`src/rtl/dconv_weight_arb_pkg.sv`:
```
// Shared types and constants for the depthwise-conv weight SRAM arbiter.
package dconv_weight_arb_pkg;

    typedef enum logic {
        IDLE  = 1'b0,
        BURST = 1'b1
    } state_t;

    localparam int MAX_BURST_LEN = 16;
    localparam int WORD_STRIDE   = 4;

    // Requested lengths of 0 still fetch one word; anything past the limit is clipped.
    function automatic logic [3:0] last_word_idx(input logic [4:0] len);
        if (len == 5'd0) begin
            return 4'd0;
        end else if (len > 5'(MAX_BURST_LEN)) begin
            return 4'(MAX_BURST_LEN - 1);
        end else begin
            return 4'(len - 5'd1);
        end
    endfunction

endpackage

```
`src/rtl/dconv_weight_arb_if.sv`:
```
// Lane request / SRAM / return-data bundle between the conv lanes and the weight arbiter.
interface dconv_weight_arb_if #(
    parameter int NUM_LANES = 4,
    parameter int ADDR_W    = 12,
    parameter int DATA_W    = 32
);

    logic [NUM_LANES-1:0]             req;
    logic [NUM_LANES-1:0][ADDR_W-1:0] req_addr;
    logic [NUM_LANES-1:0][4:0]        req_len;
    logic [NUM_LANES-1:0]             grant;
    logic                             mem_rd_en;
    logic [ADDR_W-1:0]                mem_rd_addr;
    logic [DATA_W-1:0]                mem_rdata;
    logic [NUM_LANES-1:0]             rdata_valid;
    logic [DATA_W-1:0]                rdata;
    logic [3:0]                       rdata_idx;
    logic [NUM_LANES-1:0]             burst_done;
    logic                             layer_done_in;
    logic                             layer_done_out;

    modport slave (
        input  req, req_addr, req_len, mem_rdata, layer_done_in,
        output grant, mem_rd_en, mem_rd_addr, rdata_valid, rdata, rdata_idx,
               burst_done, layer_done_out
    );

    modport master (
        output req, req_addr, req_len, mem_rdata, layer_done_in,
        input  grant, mem_rd_en, mem_rd_addr, rdata_valid, rdata, rdata_idx,
               burst_done, layer_done_out
    );

endinterface

```
`src/rtl/dconv_weight_arb_rr_arbiter.sv`:
```
// Round-robin one-hot picker; the search starts one lane past the last lane that won.
module rr_arbiter #(
    parameter  int NUM_LANES = 4,
    localparam int IDX_W     = (NUM_LANES > 1) ? $clog2(NUM_LANES) : 1
) (
    input  logic                 clk,
    input  logic                 reset,
    input  logic [NUM_LANES-1:0] req,
    input  logic                 advance,
    output logic [NUM_LANES-1:0] pick,
    output logic [IDX_W-1:0]     pick_idx,
    output logic                 pick_valid
);

    logic [IDX_W-1:0] ptr;
    int               cand;

    always_comb begin
        pick       = '0;
        pick_idx   = '0;
        pick_valid = 1'b0;
        cand       = 0;
        for (int i = 1; i <= NUM_LANES; i++) begin
            cand = int'(ptr) + i;
            if (cand >= NUM_LANES) begin
                cand = cand - NUM_LANES;
            end
            if (!pick_valid && req[cand[IDX_W-1:0]]) begin
                pick_valid = 1'b1;
                pick_idx   = cand[IDX_W-1:0];
                pick       = NUM_LANES'(1) << cand[IDX_W-1:0];
            end
        end
    end

    // Pointer resets to the top lane so lane 0 has first priority.
    always_ff @(posedge clk) begin
        if (reset) begin
            ptr <= IDX_W'(NUM_LANES - 1);
        end else if (advance && pick_valid) begin
            ptr <= pick_idx;
        end
    end

endmodule

```
`src/rtl/dconv_weight_arb.sv`:
```
// Shares one weight SRAM between depthwise-conv lanes: round-robin burst grants,
// one read per cycle, return data tagged with owning lane and kernel slot.
module dconv_weight_arb #(
    parameter int NUM_LANES = 4,
    parameter int ADDR_W    = 12,
    parameter int DATA_W    = 32
) (
    input logic               clk,
    input logic               reset,
    dconv_weight_arb_if.slave bus
);

    import dconv_weight_arb_pkg::*;

    localparam int IDX_W = (NUM_LANES > 1) ? $clog2(NUM_LANES) : 1;

    state_t               state;
    state_t               next_state;
    logic                 take;
    logic                 issue;
    logic [NUM_LANES-1:0] pick;
    logic [IDX_W-1:0]     pick_idx;
    logic                 pick_valid;

    logic [ADDR_W-1:0]    cur_addr;
    logic [3:0]           word_idx;
    logic [3:0]           last_idx;
    logic [IDX_W-1:0]     cur_lane;

    logic                 tag_valid;
    logic                 tag_last;
    logic [IDX_W-1:0]     tag_lane;
    logic [3:0]           tag_idx;
    logic                 ret_valid;
    logic [NUM_LANES-1:0] ret_lane;
    logic [DATA_W-1:0]    ret_data;
    logic                 done_flag;

    rr_arbiter #(.NUM_LANES(NUM_LANES)) u_arb (
        .clk        (clk),
        .reset      (reset),
        .req        (bus.req),
        .advance    (take),
        .pick       (pick),
        .pick_idx   (pick_idx),
        .pick_valid (pick_valid)
    );

    always_ff @(posedge clk) begin
        if (reset) begin
            state <= IDLE;
        end else begin
            state <= next_state;
        end
    end

    // Reset masks take/issue so nothing is granted or read while reset is held.
    always_comb begin
        next_state = state;
        take       = 1'b0;
        issue      = 1'b0;
        if (!reset) begin
            case (state)
                IDLE: begin
                    if (!bus.layer_done_in && pick_valid) begin
                        take       = 1'b1;
                        next_state = BURST;
                    end
                end
                BURST: begin
                    issue = 1'b1;
                    if (word_idx == last_idx) begin
                        next_state = IDLE;
                    end
                end
                default: next_state = IDLE;
            endcase
        end
    end

    always_ff @(posedge clk) begin
        if (reset) begin
            cur_addr <= '0;
            word_idx <= '0;
            last_idx <= '0;
            cur_lane <= '0;
        end else if (take) begin
            cur_addr <= bus.req_addr[pick_idx];
            last_idx <= last_word_idx(bus.req_len[pick_idx]);
            word_idx <= '0;
            cur_lane <= pick_idx;
        end else if (issue) begin
            cur_addr <= cur_addr + ADDR_W'(WORD_STRIDE);
            word_idx <= word_idx + 4'd1;
        end
    end

    // The tag trails each read by one cycle, lining up with the SRAM data.
    always_ff @(posedge clk) begin
        if (reset) begin
            tag_valid <= 1'b0;
            tag_last  <= 1'b0;
            tag_lane  <= '0;
            tag_idx   <= '0;
        end else begin
            tag_valid <= issue;
            tag_last  <= issue && (word_idx == last_idx);
            tag_lane  <= cur_lane;
            tag_idx   <= word_idx;
        end
    end

    always_ff @(posedge clk) begin
        if (reset) begin
            done_flag <= 1'b0;
        end else if (state == IDLE && bus.layer_done_in) begin
            done_flag <= 1'b1;
        end
    end

    assign ret_valid = tag_valid && !reset;
    assign ret_lane  = NUM_LANES'(1) << tag_lane;
    assign ret_data  = ret_valid ? bus.mem_rdata : '0;

    assign bus.grant          = take ? pick : '0;
    assign bus.mem_rd_en      = issue;
    assign bus.mem_rd_addr    = issue ? cur_addr : '0;
    assign bus.rdata_valid    = ret_valid ? ret_lane : '0;
    assign bus.rdata          = ret_data;
    assign bus.rdata_idx      = ret_valid ? tag_idx : 4'd0;
    assign bus.burst_done     = (ret_valid && tag_last) ? ret_lane : '0;
    assign bus.layer_done_out = done_flag;

endmodule

```
`src/flat_wrapper.sv`:
```
// flat-port wrapper written by rule: the top's interface ports become plain ports
module dconv_weight_arb_flat import dconv_weight_arb_pkg::*;
#(
    parameter int NUM_LANES = 4,
    parameter int ADDR_W    = 12,
    parameter int DATA_W    = 32
)
  (clk, reset, bus_req, bus_req_addr, bus_req_len, bus_mem_rdata, bus_layer_done_in, bus_grant, bus_mem_rd_en, bus_mem_rd_addr, bus_rdata_valid, bus_rdata, bus_rdata_idx, bus_burst_done, bus_layer_done_out);
  dconv_weight_arb_if #(.NUM_LANES(NUM_LANES), .ADDR_W(ADDR_W), .DATA_W(DATA_W)) bus_i ();
  input logic clk;
  input logic reset;
  input wire logic [$bits(bus_i.req)-1:0] bus_req;
  input wire logic [$bits(bus_i.req_addr)-1:0] bus_req_addr;
  input wire logic [$bits(bus_i.req_len)-1:0] bus_req_len;
  input wire logic [$bits(bus_i.mem_rdata)-1:0] bus_mem_rdata;
  input wire logic [$bits(bus_i.layer_done_in)-1:0] bus_layer_done_in;
  output wire logic [$bits(bus_i.grant)-1:0] bus_grant;
  output wire logic [$bits(bus_i.mem_rd_en)-1:0] bus_mem_rd_en;
  output wire logic [$bits(bus_i.mem_rd_addr)-1:0] bus_mem_rd_addr;
  output wire logic [$bits(bus_i.rdata_valid)-1:0] bus_rdata_valid;
  output wire logic [$bits(bus_i.rdata)-1:0] bus_rdata;
  output wire logic [$bits(bus_i.rdata_idx)-1:0] bus_rdata_idx;
  output wire logic [$bits(bus_i.burst_done)-1:0] bus_burst_done;
  output wire logic [$bits(bus_i.layer_done_out)-1:0] bus_layer_done_out;
  assign bus_i.req = bus_req;
  assign bus_i.req_addr = bus_req_addr;
  assign bus_i.req_len = bus_req_len;
  assign bus_i.mem_rdata = bus_mem_rdata;
  assign bus_i.layer_done_in = bus_layer_done_in;
  assign bus_grant = bus_i.grant;
  assign bus_mem_rd_en = bus_i.mem_rd_en;
  assign bus_mem_rd_addr = bus_i.mem_rd_addr;
  assign bus_rdata_valid = bus_i.rdata_valid;
  assign bus_rdata = bus_i.rdata;
  assign bus_rdata_idx = bus_i.rdata_idx;
  assign bus_burst_done = bus_i.burst_done;
  assign bus_layer_done_out = bus_i.layer_done_out;
  dconv_weight_arb #(.NUM_LANES(NUM_LANES), .ADDR_W(ADDR_W), .DATA_W(DATA_W)) u_core (.clk(clk), .reset(reset), .bus(bus_i));
endmodule
```
`config.mk`:
```
export PLATFORM = ihp-sg13g2
export DESIGN_NAME = dconv_weight_arb_flat
export DESIGN_NICKNAME = d
export VERILOG_FILES = /design/src/rtl/dconv_weight_arb_pkg.sv /design/src/rtl/dconv_weight_arb_if.sv /design/src/rtl/dconv_weight_arb_rr_arbiter.sv /design/src/rtl/dconv_weight_arb.sv /design/src/flat_wrapper.sv
export SDC_FILE = /design/constraint.sdc
export NUM_CORES = 1
export LEC_CHECK = 0
export BUFFER_PORTS_ARGS = -buffer_cell sg13g2_buf_2
export CAP_MARGIN = 40
export CORE_ASPECT_RATIO = 1.75
export CORE_MARGIN = 24
export CORE_UTILIZATION = 43
export DETAILED_ROUTE_END_ITERATION = 8
export PLACE_DENSITY = 0.89
export SYNTH_ARGS = -nofsm -noshare
export SYNTH_HDL_FRONTEND = slang
export SYNTH_SLANG_ARGS = --single-unit
export TNS_END_PERCENT = 1
```
`constraint.sdc`:
```
create_clock -name clk -period 1.1 [get_ports clk]
set_input_delay 0.055 -clock clk [delete_from_list [all_inputs] [get_ports clk]]
set_output_delay 0.055 -clock clk [all_outputs]
set_load 0.02 [all_outputs]
```
==> results, run 1 <==
- The flow ran to the end, but the final reports show violations.
- The final reports fail on negative setup slack.
- The min-delay analysis places its worst path in the category in2reg.
- The cell at the root of the clock tree is sg13g2_buf_8.
- Wires add up to 15.6 mm.
- The flop and latch count out of synthesis is 34.
- The sum of buffers and inverters on the critical path is 2.
- The via count normalized by instance count is 5.37.
- The pin count of the biggest net entering global routing is 9.
- The top-level I/O count is 169.
- The area growth from synthesis to layout is 49.9%.
- The area share of the leading cell type in the synthesized netlist is 33.4%.
- On the critical path, the stage with the largest delay is an instance of sg13g2_a221oi_1.
- The floorplan step set the die width to 129 um.
- The clock sink count is 34.
- The summed instance area of the synthesized netlist is 4980 um^2.
- The global-route total usage across every layer is 8.40%.
- The flip-flop cell with the highest count after synthesis is sg13g2_dfrbpq_1.
- The power per unit of standard cell area is 507 nW/um^2.
- The total of buffers placed on input and output ports is 168.
- The maximum buffer depth of the clock tree is 2.
- After floorplanning, the core was sized to cover 11300 um^2.
- The headroom to the max-slew limit is 91.7%.
- The first routing iteration left 307 violations.
- The clock tree from TritonCTS is done.
- With fillers left out, the area of the finished cells amounts to 7470 um^2.
- The count of hold buffers inserted by post-cts repair is 0.
- The initial cell density of the core is 43.9%.
- For this run, design rule violations remaining after detail routing come to 0.
- The count of cells in the finished layout, fillers not included, comes to 607.
- The die extent in y is 190 um.
- After legalization and detailed placement, the total HPWL measured 13.3 mm.
- At the worst endpoint, the arrival time is 1.30 ns.
- The first global-routing pass estimated 22.7 mm of wire.
- Yosys attributes the largest share of cell area to sg13g2_dfrbpq_1 33%, sg13g2_mux4_1 11%, sg13g2_and2_1 9.1%.
- The largest stage delay on the critical path is 0.21 ns.
- The setup path with the least slack is of type reg2reg.
- The number of levels in the clock H-tree is 3.
- The routed wirelength normalized by instance count is 25.7 um.
- The placed cell count is 587.
- The worst setup path is captured at a flip-flop.
- The clock input transition at the sequential cells of the worst setup and hold paths is 0.03 ns.
- In the post-route analysis, the smallest setup slack over all paths is -0.149 ns.
- Cells fill 65.9% of the core in the end.
- The final clock period utilization by the worst path is 114%.
- The tool flagged a number of max-cap violations equal to 0.
- The total number of yosys warnings is 1.
- 0 antenna diodes ended up in the layout.
- In this run the remaining antenna-violating nets after routing total 0.
- The first TritonRoute pass finished after 4 iterations.
- The final critical-path required period is 1.25 ns.
- The synthesized design spends more area on one cell type than any other, namely sg13g2_dfrbpq_1.
- The post-route netlist has 35.6% of its cells at a drive strength greater than 1.
- The standard-cell row count is 37.
- For the final database, setup skew stands at 0.00391 ns.
- The static leakage is 297 nW.
- The via count of the first global-routing pass is 3135.
- Across all layers, the routed design uses 3262 vias.
- The number of hold violations in the final report is 0.
- The number of max-fanout violations in the final report is 0.
- The number of tap cells inserted is 0.
- For the worst setup path, the data required time is 1.15 ns.
- The die covers 24600 um^2.
- The synthesized area per cell is 14.7 um^2.
- Routability-driven placement finished with a final weighted congestion of 0.625.
- The number of max-slew violations in the final report is 0.
- The element type at the critical path start is a flip-flop.
- In the synthesized netlist, the number of instances is 340.
- The synthesized netlist contains 32 unique library cells.
- After global routing the overflow that remains totals 0.
- The sequential area share after synthesis is 33.4%.
- The category of cells accounting for the largest share of critical-path delay is compound AO/OA/AOI/OAI gates.
- The worst supply voltage drop on vdd is 7260 uV.
- The worst-case register-to-register setup slack is -0.15 ns.
- The critical path goes through nor2b_2 > o21ai_1 > nand3_1 > buf_8 > buf_16 > mux4_1 > a221oi_1 > nor2_1.
- Setup repair after global routing could not meet its margin everywhere.
- In this run the worst path has a maximum fanout of 4.
- The transition time at the pin with the least slew margin is 0.208 ns.
- The post-layout net count is 709.
- The later pin in the worst-skew pair is clocked with a latency of 0.17 ns.
- The layout has 573 filler cells.
- The count of endpoints failing setup in the final report is 16.
- The fmax is 0.800 GHz.
- The initial antenna violation count is 0.
- TritonCTS created 9 clock buffers.
- The placed instances occupy a cell area of 7090 um^2.
Yosys cell counts, types with 3 or more instances:
cell type	instances
sg13g2_a21o_1	12
sg13g2_a21oi_1	31
sg13g2_a221oi_1	5
sg13g2_and2_1	50
sg13g2_buf_1	12
sg13g2_buf_4	3
sg13g2_dfrbpq_1	34
sg13g2_inv_1	12
sg13g2_mux2_1	5
sg13g2_mux4_1	15
sg13g2_nand2_1	21
sg13g2_nand2b_1	6
sg13g2_nand3_1	7
sg13g2_nand4_1	5
sg13g2_nor2_1	39
sg13g2_nor2b_1	10
sg13g2_nor3_1	24
sg13g2_o21ai_1	22
sg13g2_or2_1	3
sg13g2_xor2_1	7
cells by family (layout without fill, tap and decap cells):
family                    count (synthesis)  in the layout  share of synthesized area [%]
AOI/OAI and AO/OA                        70             70                           14.2
xor gates and xnor gates                  7              7                           2.04
buffers and inverters                    32            266                           6.15
DFF                                      34             34                           33.4
muxes                                    20             20                           13.3
other                                     1             34                          0.146
and+or+nand+nor                         176            176                           30.8
report_power, final:
group	switching [W]	internal (W)
Combinational	0.000441	0.000528
Sequential	0.0000488	0.00179
Clock	0.000354	0.000626
Total	0.000844	0.00295
path summary, 6_finish.rpt:
kind | startpoint | end | cells after the start
worst max-delay path | u_core.u_arb.ptr[0] | u_core.cur_addr[6] | 8
worst min-delay path | bus_layer_done_in | u_core.bus.layer_done_out | 3
worst max register to register | u_core.u_arb.ptr[0] | u_core.cur_addr[6] | 8
worst min register to register | u_core.cur_lane[0] | u_core.tag_lane[0] | 1
sequential cells by signal (all words and copies together), names as in the netlist, 2 cells and up:
register	cells
u_core.cur_addr	12
u_core.cur_lane	2
u_core.last_idx	4
u_core.tag_idx	4
u_core.tag_lane	2
u_core.u_arb.ptr	2
u_core.word_idx	4
metrics by stage:
stage / hold slack [ns] / setup slack (ns) / power [W] / TNS (ns)
after floorplan: 0.175 / -0.0142 / 0.00242 / -0.0661
after global placement: 0.256 / -0.0490 / 0.00273 / -0.406
after detailed placement: 0.272 / -0.118 / 0.00277 / -1.06
after CTS: 0.0980 / -0.154 / 0.00378 / -1.62
after global routing: 0.104 / -0.201 / 0.00394 / -2.62
final: 0.0994 / -0.149 / 0.00379 / -1.76
cell usage in the layout, fill, tap and decap left out, drive strengths merged:
cell    count
inv        18
o21ai      22
nand2      21
xor2        7
nand3       7
and2       50
nand4       5
nand2b      6
and4        1
or3         1
nand3b      1
mux4       15
nor3       25
a21oi      31
nor2b      11
a21o       12
buf       248
tiehi      34
or2         3
and3        2
nor2       41
nor4        2
a221oi      5
mux2        5
dfrbpq     34
routing by layer:
| layer | vias to the layer above | wire length, um | track usage [%] |
|---|---|---|---|
| Metal1 | 1723 | - | - |
| Metal2 | 1407 | 8120 | 22.5 |
| Metal3 | 132 | 6680 | 11.7 |
| Metal4 | 0 | 781 | 0.520 |
| Metal5 | - | 0 | 0 |
area by class of cell:
type	instances	area, um^2	share of cell area [%]
clock inverters	6	32.7	0.437
multi-input cells	273	3060	40.9
flip-flops and latches	34	1670	22.3
clock buffers	10	220	2.94
repair buffers	238	2180	29.2
inverters	12	68.9	0.923
tie cells	34	247	3.30
worst min-delay path, cell delays in order:
cell	delay, ns
sg13g2_buf_2	0.07
sg13g2_a21oi_1	0.07
sg13g2_nor2_1	0.03
repair_timing:
| action | in CTS | in global routing |
|---|---|---|
| setup endpoints to repair | 39 | 58 |
| setup buffers | 4 | 0 |
| gates resized for setup | 9 | 14 |
| pin swaps | 10 | 5 |
Power figures use the tool's default switching activity.
==> inputs of run 2 (changes only) <==
- PLACE_DENSITY: 0.89 -> 0.9
==> run 2 against run 1 <==
Compared with the run above: the run still ends with negative setup slack unresolved; maximum frequency grew 1.7%; register-to-register slack gained 0.02 ns; first-iteration DRC count shrank 36%; clock skew grew 0.00091 ns; sequential power is essentially flat; hold slack lost 0.025 ns; die area is the same; clock-buffer cell count is the same; critical endpoint is now u_core.cur_addr[4]; largest cell class unchanged.
==> results, run 2 (synthesis gave the netlist of run 1 again) <==
- The run finished, with violations left.
- The final reports fail on negative setup slack.
- Summed over all layers, the global routing overflow is 0.
- Setup violations remaining at the end of the flow were counted as 16.
- Clock tree synthesis inserted a total of 9 buffers.
- The cell-internal power is 0.00294 W.
- The analysis attributes to cell leakage a power of 301 nW.
- The final critical path takes up 112% of the cycle.
- The maximum buffer depth of the clock tree is 2.
- The initial cell density of the core is 43.9%.
- The number of levels in the clock H-tree is 3.
- The number of tap cells inserted is 0.
- The critical path data arrival time is 1.28 ns.
- The final critical-path required period is 1.23 ns.
- In this run the tightest slew margin relative to its limit is 91.0%.
- The die covers 24600 um^2.
- The number of max-slew violations in the final report was 0.
- For the worst-skew pair, the clock arrives at the later sink with an insertion delay of 0.17 ns.
- The switching power share of the total is 22.5%.
- The cell at the root of the clock tree is sg13g2_buf_8.
- The number of max-cap violations is 0.
- The net switching power of the design is 0.000852 W.
- At the worst endpoint, the required time is 1.15 ns.
- Setup repair after global routing could not meet its margin everywhere.
- The width of the die is 129 um.
- The transition time at the pin with the least slew margin is 0.226 ns.
- Across all setup checks in the final design, the least slack found is -0.128 ns.
- The die is 190 um tall.
- The final weighted congestion in routability-driven placement is 0.619.
- The number of iterations in the first detailed-routing pass is 4.
- The worst supply voltage drop on vdd is 7120 uV.
- The clock input transition at the sequential cells of the worst setup and hold paths is 0.03 ns.
- Once detailed placement completed, the half-perimeter wirelength came to 13.5 mm.
- TritonCTS built the clock tree.
- The maximum clock skew at final layout is 0.00481 ns.
- The combinational share of power is 25.2%.
- The first-iteration detailed-routing DRC count is 195.
- Compared with the post-synthesis result, the final layout area differs by 49.3%.
- The summed negative setup slack over all endpoints is -1.37 ns.
- The number of max-fanout violations in the final report is 0.
- For this block, the routed nets add up to 15.6 mm of wire.
- The endpoint type of the worst setup path is a flip-flop.
- The worst setup path is of the reg2reg kind.
- Dividing the detail-routed via count by the number of cells gives 5.44.
- The global-route total usage across every layer is 8.31%.
- Entering global routing, the biggest net connects 9 pins.
- OpenSTA, run right after detailed placement, puts the worst setup slack at -0.155 ns.
- The most common cell after layout, fill and taps aside is sg13g2_buf_2.
- The via count of the first global-routing pass came to 3197.
- The total of buffers placed on input and output ports is 168.
- The fmax is 0.814 GHz.
- The standard-cell row count is 37.
- The largest fanout of any net on the critical path is 7.
- The placed cell count is 584.
- The fill cell instance count of the final layout is 568.
- In this run, post-CTS hold repair placed 0 buffers.
- 169 I/O pins were placed.
- For this run, design rule violations remaining after detail routing come to 0.
- Cells with a size suffix above 1 make up 36.2% of the layout.
- The minimum hold slack is 0.0747 ns.
- Leaving out fill and tap cells, the most frequent cells in the layout are 179 x sg13g2_buf_2, 50 x sg13g2_and2_1, 48 x sg13g2_buf_1.
- Once detail routing completed, the nets flagged for antenna violations numbered 0.
- Dividing the detail-routed wire length by the instance count gives 25.9 um.
- The clock sink count is 34.
- The power per unit of standard cell area is 509 nW/um^2.
- The register with the most flip-flops in the layout has 12 of them.
- Of the total power, the clock network draws 26.0%.
- The repair_antennas step left the layout with diodes totalling 0.
- The class of the tightest hold or removal check is in2reg.
- STA classifies the critical path startpoint as a flip-flop.
- The total area inside the core boundary comes to 11300 um^2.
- The post-layout net count is 704.
- The initial antenna violation count came to 0.
- The routed layout has 3276 vias.
- The finished layout holds 602 standard cells, fillers aside.
- The number of hold violations in the final report is 0.
- u_core.cur_addr holds more flip-flops than any other register.
- The power share of the sequential group is 48.7%.
- The first global-routing pass estimated 22.5 mm of wire.
## run 2: power by group through the flow
stage / Sequential (W) / Combinational (W) / Clock, W
3_5_place_dp: 0.00185 / 0.000910 / 0
6_report: 0.00185 / 0.000956 / 0.000987
4_1_cts: 0.00184 / 0.000929 / 0.000998
3_3_place_gp: 0.00185 / 0.000877 / 0
5_1_grt: 0.00185 / 0.00103 / 0.00105
2_1_floorplan: 0.00184 / 0.000575 / 0
## run 2: final timing paths
| path | end | startpoint | cells after the start | slack, ns |
|---|---|---|---|---|
| max | u_core.cur_addr[4] | u_core.u_arb.ptr[0] | 8 | -0.13 |
| min | u_core.tag_idx[3] | reset | 2 | 0.07 |
| max reg2reg | u_core.cur_addr[4] | u_core.u_arb.ptr[0] | 8 | -0.13 |
| min reg2reg | u_core.tag_lane[1] | u_core.cur_lane[1] | 1 | 0.29 |
## run 2: layout make-up
| cell class | instances | area, um^2 | area share, % |
|---|---|---|---|
| Clock inverter | 6 | 32.7 | 0.439 |
| Multi-Input combinational cell | 273 | 3080 | 41.4 |
| Clock buffer | 10 | 220 | 2.95 |
| Sequential cell | 34 | 1670 | 22.5 |
| Inverter | 12 | 67.1 | 0.902 |
| Timing Repair Buffer | 233 | 2120 | 28.6 |
| Tie cell | 34 | 247 | 3.32 |
## run 2: through the flow
step / power (W) / util [%] / cell area, um^2
6_report: 0.00379 / 65.6 / 7440
5_1_grt: 0.00394 / 65.6 / 7440
4_1_cts: 0.00377 / 64.9 / 7370
3_5_place_dp: 0.00276 / 62.3 / 7070
3_3_place_gp: 0.00273 / 62.3 / 7070
2_1_floorplan: 0.00242 / - / 5230
## run 2: worst max-delay path: stages, from the launching register on
cell and delay [ns]:
sg13g2_dfrbpq_2 0.20, sg13g2_nor2b_2 0.04, sg13g2_o21ai_1 0.10, sg13g2_nand3_1 0.16, sg13g2_buf_8 0.13, sg13g2_buf_16 0.08, sg13g2_mux4_1 0.18, sg13g2_a221oi_1 0.17
sg13g2_nor2_1 0.05
## run 2: repair_timing
item | CTS | global route
setup buffers | 0 | 2
pin swaps | 9 | 7
setup endpoints to repair | 47 | 34
resized for setup | 12 | 12
endpoints found under the hold margin | 0 | 0
## run 2: routing by layer
layer	share of wire [%]	track usage, %	wire length (um)
Metal5	0	0	0
Metal2	51	22.0	7980
Metal4	4.9	0.0557	764
Metal3	44	12.1	6860
==> inputs of run 3 (changes only) <==
--- a/constraint.sdc
+++ b/constraint.sdc
@@ -3,2 +3,2 @@
 set_output_delay 0.055 -clock clk [all_outputs]
-set_load 0.02 [all_outputs]
+set_load 0.01 [all_outputs]
==> run 3 against run 2 <==
Compared with the run above: the run still ends with negative setup slack unresolved; non-clock buffer count is 1 higher; wire length grew 2.0%; combinational power is 0.5% lower; final area barely moved; sequential power is essentially flat; cell count grew 0.17%; hold slack worse by 0.0018 ns; total power is 0.36% lower; first-iteration DRC count up 36%; highest routed layer unchanged.
==> results, run 3 (synthesis gave the netlist of run 1 again) <==
- The post-DP HPWL is 13.5 mm.
- The destination of the worst register-to-register timing path is u_core.last_idx[2].
- The source-to-sink clock delay at the later pin of the worst-skew pair is 0.17 ns.
- The switching power share of the total is 22.0%.
- The first detailed-routing pass took 4 iterations.
- The cell-internal power is 0.00294 W.
- The startpoint identified for the worst register-to-register timing path is u_core.u_arb.ptr[0].
- The post-detailed-placement cell area is 7080 um^2.
- The hold path startpoint is reset.
- The combinational share of power is 25.2%.
- The count of antenna diodes in the layout is 0.
- Of all nets on the critical path, the largest fanout is 7.
- Once routing completed, OpenROAD measured the worst setup slack at -0.125 ns.
- The worst setup path is launched from a flip-flop.
- The class of the tightest hold or removal check is in2reg.
- Port buffering added 168 buffers.
- The initial antenna violation count was 0.
- The fill cell instance count of the final layout is 568.
- Setup violations remaining at the end of the flow were counted as 16.
- Clock skew on the completed layout was measured at 0.00280 ns.
- The final reports fail on negative setup slack.
- The die footprint is 24600 um^2.
- The setup check on the worst reg-to-reg path leaves a slack of -0.12 ns.
- Traced cell by cell, the critical path runs through nor2b_2 > o21ai_1 > nand3_1 > buf_8 > buf_8 > mux4_1 > nor3_2 > a21oi_1.
- In this run the worst setup path terminates at u_core.last_idx[2].
- Registers are responsible for 48.9% of the overall power.
- The area growth from synthesis to layout is 49.4%.
- The flow ran to the end, but the final reports show violations.
- With fillers left out, the area of the finished cells amounts to 7440 um^2.
- The net switching power of the design is 0.000832 W.
- The category of cells accounting for the largest share of critical-path delay is simple AND/OR/NAND/NOR gates.
- The power per unit of standard cell area is 507 nW/um^2.
- The initial utilization of the core area, before any placement, comes to 43.9%.
- For this block, the initial DRC count from the detailed router was 265.
- After detailed routing, the number of vias per cell comes to 5.45.
- For the worst flop-to-flop path, the logic depth is 8.
- The core region is 11300 um^2.
- After detailed routing, the number of remaining DRC violations is 0.
- The largest register by flop count is u_core.cur_addr.
- The number of max-fanout violations in the final report is 0.
- TritonCTS built the clock tree.
- The critical path data arrival time is 1.27 ns.
- The final weighted congestion in routability-driven placement is 0.624.
- The number of hold violations in the final report is 0.
- The critical path runs through a total of 8 cells.
- The pin count of the biggest net entering global routing is 9.
- The slowest cell on the critical path is sg13g2_mux4_1.
- The final clock period utilization by the worst path is 111%.
- At the pin with the least slew margin, the transition time is 0.248 ns.
- The worst setup path startpoint is u_core.u_arb.ptr[0].
- Together, buffers and inverters on the worst path number 2.
- The flip-flop count of the largest register, all copies and words added is 12.
- The tree built by TritonCTS fans out to 34 sinks.
- Buffers inserted during clock tree synthesis total 9.
- The width of the die is 129 um.
- Measured along the y axis, the die boundary spans 190 um.
- The worst-case IR drop observed on VDD is 6940 uV.
- The most frequent cell on the critical path is sg13g2_buf_8.
- The final critical-path required period is 1.22 ns.
- Leaving out fill and tap cells, the most frequent cells in the layout are 172 x sg13g2_buf_2, 53 x sg13g2_buf_1, 50 x sg13g2_and2_1.
- The total wire length after detailed routing is 15.9 mm.
- The endpoint type of the worst setup path is a flip-flop.
- The post-layout net count is 705.
- The category of the critical setup timing path is reg2reg.
- The pre-CTS worst setup slack is -0.126 ns.
- For this run the aggregate overflow at the end of global routing stands at 0.
- Headroom to the max-slew limit came out at 90.1%.
- The clock network burns 25.9% of the power.
- Max-cap violations in this run came to 0.
- Counting along the longest clock path gives a buffer depth of 2.
- CTS placed an instance of sg13g2_buf_8 at the clock tree root.
- The via count of the first global-routing pass is 3186.
- The most common cell after layout, fill and taps aside is sg13g2_buf_2.
- In the final layout, the share of cells above drive strength 1 is 35.0%.
- The top-level I/O count is 169.
- The analysis attributes to cell leakage a power of 300 nW.
- The floorplan has 37 rows.
- The largest stage delay on the critical path is 0.24 ns.
- The number of tap cells inserted is 0.
- In the global route stage, overall resource usage came out at 8.43%.
- At the worst endpoint, the required time is 1.15 ns.
- The detail route stage leaves a number of antenna-violating nets equal to 0.
- The first global-routing pass estimated 22.9 mm of wire.
- Derived from the worst setup path, the maximum achievable clock frequency is 0.817 GHz.
- The final route contains 3284 vias.
- Dividing the detail-routed wire length by the instance count gives 26.4 um.
- The clock input transition at the sequential cells of the worst setup and hold paths is 0.03 ns.
- The number of levels in the clock H-tree is 3.
- Setup repair after global routing could not meet its margin everywhere.
- The number of max-slew violations in the final report is 0.
## run 3: changes by cell type in the layout (fill, tap and decap cells not counted), sizes merged
cell  change
buf       +1
## run 3: layout make-up
| cell class | instances | area (um^2) | area share [%] |
|---|---|---|---|
| Clock buffer | 10 | 220 | 2.95 |
| Sequential cell | 34 | 1670 | 22.4 |
| Clock inverter | 6 | 32.7 | 0.439 |
| Inverter | 12 | 68.9 | 0.926 |
| Multi-Input combinational cell | 273 | 3060 | 41.0 |
| Timing Repair Buffer | 234 | 2150 | 28.9 |
| Tie cell | 34 | 247 | 3.31 |
## run 3: worst min path at each step
stage	endpoint	slack, ns	depth (start not counted)
2_1_floorplan	u_core.bus.layer_done_out	0.17	2
3_3_place_gp	u_core.tag_idx[2]	0.24	2
3_5_place_dp	u_core.tag_idx[3]	0.23	2
4_1_cts	u_core.tag_idx[3]	0.06	2
5_1_grt	u_core.tag_idx[3]	0.07	2
6_report	u_core.tag_idx[3]	0.07	2
## run 3: what timing repair did
item,CTS,global route
pin swaps,8,11
hold endpoints to repair,0,0
hold buffers,0,0
resized for setup,7,13
setup buffers,1,3
setup endpoints to repair,30,70
## run 3: stage by stage
stage                     total power, W  instances  hold WS (ns)  util [%]  setup TNS, ns
after global routing             0.00392        603        0.0748      65.6          -2.57
after floorplan                  0.00240        373         0.173         -        -0.0661
after CTS                        0.00374        600        0.0602      64.9          -1.13
final                            0.00377        603        0.0729      65.6          -1.25
after global placement           0.00271        583         0.236      62.4         -0.546
after detailed placement         0.00275        583         0.234      62.4          -1.64
## run 3: metal layers
layer,routed length [um],vias up,share of wire (%),track usage (%)
Metal5,0,-,0,0
Metal4,603,0,3.8,0.111
Metal3,6840,122,43,12.1
Metal2,8470,1447,53,22.6
Metal1,-,1715,-,-
## run 3: power groups by stage
stage / sequential, W / clock (W) / combinational, W
after detailed placement: 0.00185 / 0 / 0.000899
after floorplan: 0.00184 / 0 / 0.000558
after CTS: 0.00184 / 0.000985 / 0.000912
after global placement: 0.00185 / 0 / 0.000866
final: 0.00184 / 0.000979 / 0.000951
after global routing: 0.00185 / 0.00104 / 0.00103
